<file path="config.mk">
export PLATFORM = ihp-sg13g2
export DESIGN_NAME = rv32_alu_issue_flat
export DESIGN_NICKNAME = d
export VERILOG_FILES = /design/src/rtl/rv32_alu_issue_if.sv /design/src/rtl/rv32_alu_issue.sv /design/src/flat_wrapper.sv
export SDC_FILE = /design/constraint.sdc
export NUM_CORES = 2
export LEC_CHECK = 0
export BUFFER_PORTS_ARGS = -buffer_cell sg13g2_buf_2
export CAP_MARGIN = 20
export CELL_PAD_IN_SITES_DETAIL_PLACEMENT = 1
export CELL_PAD_IN_SITES_GLOBAL_PLACEMENT = 1
export CORE_UTILIZATION = 54
export CTS_CLUSTER_DIAMETER = 60
export CTS_CLUSTER_SIZE = 4
export DETAILED_ROUTE_END_ITERATION = 12
export PLACE_DENSITY_LB_ADDON = 0.1
export SLEW_MARGIN = 20
export SYNTH_ARGS = -nofsm -noshare
export SYNTH_HDL_FRONTEND = slang
export SYNTH_SLANG_ARGS = --single-unit
export TNS_END_PERCENT = 1
</file>
<file path="constraint.sdc">
create_clock -name clk -period 2.4 [get_ports clk]
set_clock_uncertainty 0.2 [all_clocks]
set_input_delay 0 -clock clk [delete_from_list [all_inputs] [get_ports clk]]
set_output_delay 0 -clock clk [all_outputs]
set_load 0.02 [all_outputs]
</file>
<file path="src/rtl/rv32_alu_issue_if.sv">
// Handshake bundle between the RV32I issue stage, its instruction source,
// the ALU and the writeback path.
interface rv32_alu_issue_if #(
  parameter int unsigned XLEN = 32
);
  logic            instr_valid;
  logic [31:0]     instr;
  logic            instr_ready;
  logic            alu_valid;
  logic            alu_ready;
  logic [XLEN-1:0] alu_op1;
  logic [XLEN-1:0] alu_op2;
  logic [2:0]      alu_op_code;
  logic [4:0]      alu_rd;
  logic            wb_valid;
  logic [4:0]      wb_rd;
  logic [XLEN-1:0] wb_data;
  logic            illegal;

  // Driver side: instruction source, ALU consumer and writeback producer.
  modport master (
    output instr_valid, instr, alu_ready, wb_valid, wb_rd, wb_data,
    input  instr_ready, alu_valid, alu_op1, alu_op2, alu_op_code, alu_rd, illegal
  );

  // Issue stage side.
  modport slave (
    input  instr_valid, instr, alu_ready, wb_valid, wb_rd, wb_data,
    output instr_ready, alu_valid, alu_op1, alu_op2, alu_op_code, alu_rd, illegal
  );
endinterface

</file>
<file path="src/rtl/rv32_alu_issue.sv">
// RV32I OP/OP-IMM issue stage: decode, register file read, scoreboard and
// registered ALU handoff. Define WB_BYPASS_EN to forward writeback data.
module rv32_alu_issue #(
  parameter int unsigned XLEN = 32,
  parameter int unsigned NREG = 32
) (
  input  logic            clk,
  input  logic            rst_n,
  rv32_alu_issue_if.slave io_bus
);

  localparam int unsigned RW    = 5;
  localparam int unsigned IMM_W = 12;
  localparam logic [6:0]  OPC_R  = 7'b0110011;
  localparam logic [6:0]  OPC_I  = 7'b0010011;
  localparam logic [6:0]  F7_ALT = 7'b0100000;

  localparam logic [2:0] ALU_AND = 3'b000;
  localparam logic [2:0] ALU_OR  = 3'b001;
  localparam logic [2:0] ALU_XOR = 3'b010;
  localparam logic [2:0] ALU_SLT = 3'b011;
  localparam logic [2:0] ALU_ADD = 3'b100;
  localparam logic [2:0] ALU_SUB = 3'b101;
  localparam logic [2:0] ALU_SLL = 3'b110;
  localparam logic [2:0] ALU_SRL = 3'b111;

  // Instruction fields
  logic [6:0]    w_opcode;
  logic [RW-1:0] w_rd;
  logic [RW-1:0] w_rs1;
  logic [RW-1:0] w_rs2;
  logic [2:0]    w_f3;
  logic [6:0]    w_f7;

  assign w_opcode = io_bus.instr[6:0];
  assign w_rd     = io_bus.instr[11:7];
  assign w_f3     = io_bus.instr[14:12];
  assign w_rs1    = io_bus.instr[19:15];
  assign w_rs2    = io_bus.instr[24:20];
  assign w_f7     = io_bus.instr[31:25];

  // State
  logic            r_alu_valid;
  logic [XLEN-1:0] r_alu_op1;
  logic [XLEN-1:0] r_alu_op2;
  logic [2:0]      r_alu_op_code;
  logic [RW-1:0]   r_alu_rd;
  logic            r_illegal;
  logic [NREG-1:0] r_pending;
  logic [XLEN-1:0] r_regs [NREG];

  // Decode
  logic       w_is_r;
  logic       w_is_i;
  logic       w_is_shift;
  logic       w_legal;
  logic [2:0] w_op_code;

  always_comb begin
    w_is_r     = (w_opcode == OPC_R);
    w_is_i     = (w_opcode == OPC_I);
    w_is_shift = (w_f3 == 3'b001) || (w_f3 == 3'b101);
    w_op_code  = ALU_ADD;
    // f7 is only a selector for R-type; for OP-IMM it is imm[11:5] except on shifts
    w_legal    = w_is_i || (w_f7 == 7'b0);
    case (w_f3)
      3'b000: begin
        if (w_is_r && (w_f7 == F7_ALT)) begin
          w_op_code = ALU_SUB;
          w_legal   = 1'b1;
        end else begin
          w_op_code = ALU_ADD;
        end
      end
      3'b001: begin
        w_op_code = ALU_SLL;
        w_legal   = (w_f7 == 7'b0);
      end
      3'b010: w_op_code = ALU_SLT;
      3'b011: w_legal = 1'b0;
      3'b100: w_op_code = ALU_XOR;
      3'b101: begin
        w_op_code = ALU_SRL;
        w_legal   = (w_f7 == 7'b0);
      end
      3'b110: w_op_code = ALU_OR;
      default: w_op_code = ALU_AND;
    endcase
    if (!(w_is_r || w_is_i)) begin
      w_legal = 1'b0;
    end
  end

  // Scoreboard set/clear vectors and hazard view
  logic            w_wb_hit;
  logic [NREG-1:0] w_wb_clr;
  logic [NREG-1:0] w_iss_set;
  logic [NREG-1:0] w_pend_eff;
  logic            w_hazard;
  logic            w_instr_ready;
  logic            w_fire;
  logic            w_issue;

  assign w_wb_hit = io_bus.wb_valid && (io_bus.wb_rd != '0);
  assign w_wb_clr = w_wb_hit ? (NREG'(1) << io_bus.wb_rd) : '0;

`ifdef WB_BYPASS_EN
  assign w_pend_eff = r_pending & ~w_wb_clr;
`else
  assign w_pend_eff = r_pending;
`endif

  // Illegal words touch no register, so they never wait on the scoreboard
  assign w_hazard      = w_legal && (w_pend_eff[w_rs1] ||
                                     (w_is_r && w_pend_eff[w_rs2]) ||
                                     w_pend_eff[w_rd]);
  assign w_instr_ready = (!r_alu_valid || io_bus.alu_ready) && !w_hazard;
  assign w_fire        = io_bus.instr_valid && w_instr_ready;
  assign w_issue       = w_fire && w_legal;
  assign w_iss_set     = (w_issue && (w_rd != '0)) ? (NREG'(1) << w_rd) : '0;

  // Operand read; x0 always reads zero
  logic [XLEN-1:0] w_rs1_val;
  logic [XLEN-1:0] w_rs2_val;
  logic [XLEN-1:0] w_imm;
  logic [XLEN-1:0] w_op2;

  always_comb begin
    w_rs1_val = (w_rs1 == '0) ? '0 : r_regs[w_rs1];
    w_rs2_val = (w_rs2 == '0) ? '0 : r_regs[w_rs2];
`ifdef WB_BYPASS_EN
    if (w_wb_hit && (io_bus.wb_rd == w_rs1)) begin
      w_rs1_val = io_bus.wb_data;
    end
    if (w_wb_hit && (io_bus.wb_rd == w_rs2)) begin
      w_rs2_val = io_bus.wb_data;
    end
`endif
  end

  assign w_imm = w_is_shift ? XLEN'(io_bus.instr[24:20])
                            : {{(XLEN-IMM_W){io_bus.instr[31]}}, io_bus.instr[31:20]};
  assign w_op2 = w_is_r ? w_rs2_val : w_imm;

  // ALU handoff register; fields only move on a legal accept
  always_ff @(posedge clk or negedge rst_n) begin
    if (!rst_n) begin
      r_alu_valid   <= 1'b0;
      r_alu_op1     <= '0;
      r_alu_op2     <= '0;
      r_alu_op_code <= ALU_AND;
      r_alu_rd      <= '0;
      r_illegal     <= 1'b0;
    end else begin
      r_illegal <= w_fire && !w_legal;
      if (w_issue) begin
        r_alu_valid   <= 1'b1;
        r_alu_op1     <= w_rs1_val;
        r_alu_op2     <= w_op2;
        r_alu_op_code <= w_op_code;
        r_alu_rd      <= w_rd;
      end else if (io_bus.alu_ready) begin
        r_alu_valid <= 1'b0;
      end
    end
  end

  // Scoreboard: a same-cycle set overrides the writeback clear
  always_ff @(posedge clk or negedge rst_n) begin
    if (!rst_n) begin
      r_pending <= '0;
    end else begin
      r_pending <= (r_pending & ~w_wb_clr) | w_iss_set;
    end
  end

  // Register file
  always_ff @(posedge clk or negedge rst_n) begin
    if (!rst_n) begin
      for (int unsigned i = 0; i < NREG; i++) begin
        r_regs[i] <= '0;
      end
    end else if (w_wb_hit) begin
      r_regs[io_bus.wb_rd] <= io_bus.wb_data;
    end
  end

  assign io_bus.instr_ready = w_instr_ready;
  assign io_bus.alu_valid   = r_alu_valid;
  assign io_bus.alu_op1     = r_alu_op1;
  assign io_bus.alu_op2     = r_alu_op2;
  assign io_bus.alu_op_code = r_alu_op_code;
  assign io_bus.alu_rd      = r_alu_rd;
  assign io_bus.illegal     = r_illegal;

endmodule

</file>
<file path="src/flat_wrapper.sv">
// flat-port wrapper written by rule: the top's interface ports become plain ports
module rv32_alu_issue_flat 
#(
  parameter int unsigned XLEN = 32,
  parameter int unsigned NREG = 32
)
  (clk, rst_n, io_bus_instr_valid, io_bus_instr, io_bus_alu_ready, io_bus_wb_valid, io_bus_wb_rd, io_bus_wb_data, io_bus_instr_ready, io_bus_alu_valid, io_bus_alu_op1, io_bus_alu_op2, io_bus_alu_op_code, io_bus_alu_rd, io_bus_illegal);
  rv32_alu_issue_if #(.XLEN(XLEN)) io_bus_i ();
  input  logic clk;
  input  logic rst_n;
  input wire logic [$bits(io_bus_i.instr_valid)-1:0] io_bus_instr_valid;
  input wire logic [$bits(io_bus_i.instr)-1:0] io_bus_instr;
  input wire logic [$bits(io_bus_i.alu_ready)-1:0] io_bus_alu_ready;
  input wire logic [$bits(io_bus_i.wb_valid)-1:0] io_bus_wb_valid;
  input wire logic [$bits(io_bus_i.wb_rd)-1:0] io_bus_wb_rd;
  input wire logic [$bits(io_bus_i.wb_data)-1:0] io_bus_wb_data;
  output wire logic [$bits(io_bus_i.instr_ready)-1:0] io_bus_instr_ready;
  output wire logic [$bits(io_bus_i.alu_valid)-1:0] io_bus_alu_valid;
  output wire logic [$bits(io_bus_i.alu_op1)-1:0] io_bus_alu_op1;
  output wire logic [$bits(io_bus_i.alu_op2)-1:0] io_bus_alu_op2;
  output wire logic [$bits(io_bus_i.alu_op_code)-1:0] io_bus_alu_op_code;
  output wire logic [$bits(io_bus_i.alu_rd)-1:0] io_bus_alu_rd;
  output wire logic [$bits(io_bus_i.illegal)-1:0] io_bus_illegal;
  assign io_bus_i.instr_valid = io_bus_instr_valid;
  assign io_bus_i.instr = io_bus_instr;
  assign io_bus_i.alu_ready = io_bus_alu_ready;
  assign io_bus_i.wb_valid = io_bus_wb_valid;
  assign io_bus_i.wb_rd = io_bus_wb_rd;
  assign io_bus_i.wb_data = io_bus_wb_data;
  assign io_bus_instr_ready = io_bus_i.instr_ready;
  assign io_bus_alu_valid = io_bus_i.alu_valid;
  assign io_bus_alu_op1 = io_bus_i.alu_op1;
  assign io_bus_alu_op2 = io_bus_i.alu_op2;
  assign io_bus_alu_op_code = io_bus_i.alu_op_code;
  assign io_bus_alu_rd = io_bus_i.alu_rd;
  assign io_bus_illegal = io_bus_i.illegal;
  rv32_alu_issue #(.XLEN(XLEN), .NREG(NREG)) u_core (.clk(clk), .rst_n(rst_n), .io_bus(io_bus_i));
endmodule
</file>
Word-level counts from Yosys, hierarchy flattened. Index checks and enable logic that the tools add are counted.

Bits of input ports: 74. Register bits after elaboration: 1130.

Reduce and logical (&&, ||, !) cells: 27. Bitwise operators: 6. Multiplexer cells: 28. Eq/ne operators: 9. $lt $le $gt $ge: 7. Shift-type cells: 2.

Operators by type and width (number): $bwmux 1024 (1); $mux 32 (11); $bmux 32 s5 (2); $demux 32 s5 (1); $shl 1x5->32 const A (2); $and 32x32->32 (1); $not 32->32 (1); $or 32x32->32 (1); $pmux 3 s7 (1); $ge 6x6->1 const B (3); $lt 5x6->1 const B (3); $not 5->6 (3); $bmux 1 s5 (3); $eq 7x6->1 const B (2); $logic_and 1x1->1 (10); $logic_not 5->1 (2); $reduce_bool 5->1 (2); $eq 3x3->1 const B (3); $mux 1 (8); $eq 7x5->1 const B (1); $logic_not 7->1 (1); $eq 3x2->1 const B (2); $logic_or 1x1->1 (6); $lt 6x1->1 const B (1); 6 further kinds (8).

Logic depth before layout (Yosys ltp).
Depth in word-level cells: 13. Mapped depth: 13. Gate-level depth less buffers: 7.

Worst setup path after synthesis. Ideal clock, no wire load.

Kind: register to register. From: reg u_core.r_pending[31]. To: reg u_core.r_alu_op2[19] (netlist: u_core.io_bus.alu_op2[19]). Setup time: 0.119 ns. Stages on the path, launching flop included: 11. Arrival: 1.375 ns. Slack: 0.706 ns. Path buffers: 3. Clock period less this slack: 1.694 ns. Cells stage by stage: dfrbpq_1 -> mux4_1 -> mux2_1 -> a22oi_1 -> nand4_1 -> nor4_2 -> nand4_1 -> buf_4 -> buf_16 -> buf_8 -> mux2_1.

Cells in the longest elaborated chain, start to end: 10. Elaborated cells between the ends (all ways): 14. Classes of those cells: 6 x mux; 8 x reduce/logical.

Ends and longest elaborated chain: start, declared (RTL line rv32_alu_issue.sv:49) `logic [NREG-1:0] r_pending;`; start signal, assigned (RTL line rv32_alu_issue.sv:173) `r_pending <= (r_pending & ~w_wb_clr) | w_iss_set;`; $bmux 1 s5 (RTL line rv32_alu_issue.sv:115) `(w_is_r && w_pend_eff[w_rs2]) ||`; $mux 1 (implied by the code) (RTL line rv32_alu_issue.sv:115); $logic_and 1x1->1 (RTL line rv32_alu_issue.sv:115); $logic_or 1x1->1 (RTL line rv32_alu_issue.sv:114) `assign w_hazard = w_legal && (w_pend_eff[w_rs1] ||`; $logic_or 1x1->1 * (RTL line rv32_alu_issue.sv:115); $logic_and 1x1->1 * (RTL line rv32_alu_issue.sv:114); $logic_not 1->1 * (RTL line rv32_alu_issue.sv:117) `assign w_instr_ready = (!r_alu_valid || io_bus.alu_ready) && !w_hazard;`; $logic_and 1x1->1 * (RTL line rv32_alu_issue.sv:117); $logic_and 1x1->1 * (RTL line rv32_alu_issue.sv:118) `assign w_fire = io_bus.instr_valid && w_instr_ready;`; $logic_and 1x1->1 * (RTL line rv32_alu_issue.sv:119) `assign w_issue = w_fire && w_legal;`; end signal, assigned (RTL line rv32_alu_issue.sv:159) `r_alu_op2 <= w_op2;`; end, declared (RTL line rv32_alu_issue.sv:45) `logic [XLEN-1:0] r_alu_op2;`.

Every way passes the cells marked *; elsewhere a longest branch is shown, timed or not. The select of a mux whose other input is x is not followed. A chain may end at the register's enable or synchronous reset.

Final worst setup path.
From: in io_bus_instr[14]. To: reg u_core.r_alu_op_code[2] (netlist: u_core.io_bus.alu_op_code[2]).

Cells in the longest elaborated chain, start to end: 9. Elaborated cells between the ends (all ways): 16. Classes of those cells: 6 x eq/ne; 3 x mux; 7 x reduce/logical.

Ends and longest elaborated chain: start, declared (RTL line flat_wrapper.sv:12) `input wire logic [$bits(io_bus_i.instr)-1:0] io_bus_instr;`; $eq 3x3->1 / $eq 3x1->1 (equally long branches) (RTL line rv32_alu_issue.sv:66) `case (w_f3)`; $reduce_or 2->1 (no source line); $pmux 1 s3 (RTL line rv32_alu_issue.sv:66); $mux 1 (RTL line rv32_alu_issue.sv:89) `if (!(w_is_r || w_is_i)) begin`; $logic_and 1x1->1 (RTL line rv32_alu_issue.sv:114); $logic_not 1->1 (RTL line rv32_alu_issue.sv:117); $logic_and 1x1->1 (RTL line rv32_alu_issue.sv:117); $logic_and 1x1->1 (RTL line rv32_alu_issue.sv:118); $logic_and 1x1->1 (RTL line rv32_alu_issue.sv:119); end signal, assigned (RTL line rv32_alu_issue.sv:160) `r_alu_op_code <= w_op_code;`; end, declared (RTL line rv32_alu_issue.sv:46) `logic [2:0] r_alu_op_code;`.

Parallel ways exist; a longest one is shown, timed or not.

==> flow_metrics.env <==
export IMPL_viasPerCell=8.35
export IMPL_grt_pass1_vias=45000
export IMPL_synth_seq_cells=1097
export IMPL_clock_sinks=1097
export IMPL_cts_buffer_depth=4
export IMPL_nNetsFinal=5206
export IMPL_fp_dieW_um=480
export IMPL_min_to="u_core.r_regs[983]"
export IMPL_hold_violations=0
export IMPL_slew_headroom_pct=64.6
export IMPL_syn_inst=4114
export IMPL_synth_seq_area_share_pct=50.3
export IMPL_cts_setup_buffers=0
export IMPL_die_area_um2=230000
export IMPL_final_core_util_pct=66.9
export IMPL_worst_setup_path_start_kind="primary input"
export IMPL_antenna_left=0
export IMPL_r2r_end="u_core.io_bus.alu_op_code[2]"
export IMPL_routedWlPerCell_um=58.2
export IMPL_worst_slack_ns=-0.0228
export IMPL_num_rows=117
export IMPL_drt_iter0_drc=3441
export IMPL_worst_slew_pin_slew_ns=0.888
export IMPL_max_stage_delay_ns=0.42
export IMPL_period_needed_ns=2.42
export IMPL_layout_common_cells="1,272 x mux2_1, 1,097 x dfrbpq_1, 659 x buf_1"
export IMPL_cellPowerDensity_nw_per_um2=537
export IMPL_cts_tree="built"
export IMPL_grt_use_total_pct=16.6
export IMPL_worstSetupEndpointType="register"
export IMPL_first_pass_iters=5
export IMPL_worst_hold_path_num_cells=3
export IMPL_initial_utilization_pct=54.4
export IMPL_dp_hpwl_mm=212
export IMPL_area_growth_pct=23.0
export IMPL_critPathTopFamily="buffers and inverters"
export IMPL_finalSetupViolations=1
export IMPL_r2r_start="u_core.r_pending[19]"
export IMPL_fin_crit_sh_pct=101
export IMPL_syn_area_um2=107000
export IMPL_power_leakage_nw=4900
export IMPL_crit_chain="dlygate4sd3_1 -> buf_2 -> dlygate4sd3_1 -> nor2_1 -> dlygate4sd3_1 -> nand4_1 -> o21ai_1 -> nand4_1 -> buf_4 -> buf_1 -> mux2_1 -> dlygate4sd3_1"
export IMPL_worstHoldStart="io_bus_wb_data[23]"
export IMPL_dp_slack_ns=0.140
export IMPL_rsz0062_at_grt="false"
export IMPL_synth_cell_type_count=32
export IMPL_slew_viol_final=0
export IMPL_clk_pin_slew_ns=0.02
export IMPL_worstPathArrival_ns=2.53
export IMPL_cap_violations=0
export IMPL_drv_fanout=2
export IMPL_final_common_cell="mux2_1"
export IMPL_worstSkewPairLatency_ns=0.44
export IMPL_path_buf_inv=7
export IMPL_cpMostUsedCell="dlygate4sd3_1"
export IMPL_root_buffer="buf_16"
export IMPL_core_area_um2=196000
export IMPL_grt_max_degree=17
export IMPL_htreeDepth=6
export IMPL_port_buffers=148
export IMPL_die_h_um=480
export IMPL_avgSynthCellArea_um2=26.0
export IMPL_instances_no_fill=5187
export IMPL_synth_nets=4188
export IMPL_crit_path_max_fanout=6
export IMPL_worstSetupPathType="in2reg"
export IMPL_fmax_mhz=413
export IMPL_ys_flop_type="dfrbpq_1"
export IMPL_yosys_warnings=1
export IMPL_antenna_found_initial=2
export IMPL_globalRouteOverflowTotal=0
export IMPL_vdd_drop_max_mv=12.0
export IMPL_r2r_slack_ns=0.13
export IMPL_hold_class="in2reg"
export IMPL_reg2regPathDepth=10
export IMPL_routed_wl_mm=302
export IMPL_cp_slowest_cell="dlygate4sd3_1"
export IMPL_hold_ws_ns=0.0976
export IMPL_num_vias=43300
export IMPL_grt_pass1_wl_mm=427
export IMPL_pin_count=149
export IMPL_drive_above_1_share_pct=15.7
export IMPL_tapCellCount=0
export IMPL_status="finished with violations"
export IMPL_violations="fanout limit, setup timing"
export IMPL_crit_required_ns=2.51
export IMPL_placedCellCount=4658
export IMPL_post_route_drc_count=0
export IMPL_cts_buffers=359
export IMPL_place_gp_congestion=0.503
==> timing repair <==
item	4_1_cts	5_1_grt
resized for setup	0	1
endpoints found under the hold margin	1022	0
setup endpoints to repair	0	2
hold buffers	114	0
==> cell type report <==
cell class	instances	area, µm²
clock inverters	12	70.8
clock buffers	401	18200
inverters	22	122
multi-input cells	2470	48200
diodes	3	16.3
fillers	9560	65000
flip-flops and latches	1097	53700
repair buffers	1182	11100
==> worst max-delay path by stage <==
stage / cells after the start / slack [ns] / from / to
2_1_floorplan: 10 / 0.71 / u_core.r_pending[31] / u_core.io_bus.alu_op2[19]
3_3_place_gp: 7 / 0.16 / io_bus_instr[1] / u_core.io_bus.alu_op2[29]
3_5_place_dp: 7 / 0.14 / io_bus_instr[1] / u_core.io_bus.alu_op2[29]
4_1_cts: 12 / 0.07 / io_bus_instr[14] / u_core.r_pending[2]
5_1_grt: 12 / 0.003 / io_bus_instr[14] / u_core.io_bus.alu_op_code[2]
6_report: 12 / -0.02 / io_bus_instr[14] / u_core.io_bus.alu_op_code[2]
==> synthesized netlist by cell type, types with 21 or more instances <==
cell	count	area share, %
or2_1	29	0.25
dfrbpq_1	1097	50
mux2_1	1272	22
mux4_1	478	17
nor2b_1	32	0.27
buf_4	56	0.76
o21ai_1	111	0.94
nand2b_1	53	0.45
buf_2	184	1.6
nor3_1	22	0.19
nand3_1	73	0.62
inv_1	21	0.11
nor2_1	48	0.33
a221oi_1	74	1.0
nand4_1	39	0.40
buf_1	273	1.9
a21oi_1	37	0.31
a22oi_1	56	0.57
nand2_1	120	0.82
==> registers in the layout (all words and copies together), names as in the netlist <==
signal                     cells
u_core.io_bus.alu_op2         32
u_core.io_bus.alu_rd           5
u_core.io_bus.alu_op_code      3
u_core.io_bus.alu_op1         32
u_core.io_bus.illegal          1
u_core.r_pending              31
u_core.r_regs                992
u_core.io_bus.alu_valid        1
==> stage by stage <==
stage                     TNS, ns  total power [mW]  area, µm²
after floorplan                 0              35.0     107000
after global placement          0              36.9     111000
after detailed placement        0              37.3     111000
after CTS                       0              70.1     131000
after global routing            0              71.8     131000
final                     -0.0228              70.5     131000
==> metal layers <==
layer	wire length (µm)	global-route usage, %
Metal2	158000	41.4
Metal3	129000	25.3
Metal4	14500	1.17
Metal5	846	0.109
==> worst min-delay path, stage by stage <==
cell,delay (ns)
dlygate4sd3_1,0.43
buf_2,0.13
mux2_1,0.12
==> report_power, final <==
part	switching, mW	internal, mW
logic	2.64	4.06
registers	1.93	29.1
clock network	8.59	24.2
==> logic make-up after synthesis <==
| logic type | synth area share (%) |
|---|---|
| compound gates | 2.88 |
| xor+xnor | 0.0136 |
| buf+inv | 4.58 |
| flops | 50.3 |
| mux | 38.7 |
| simple gates | 3.54 |
(Power assumes the default switching activity.)
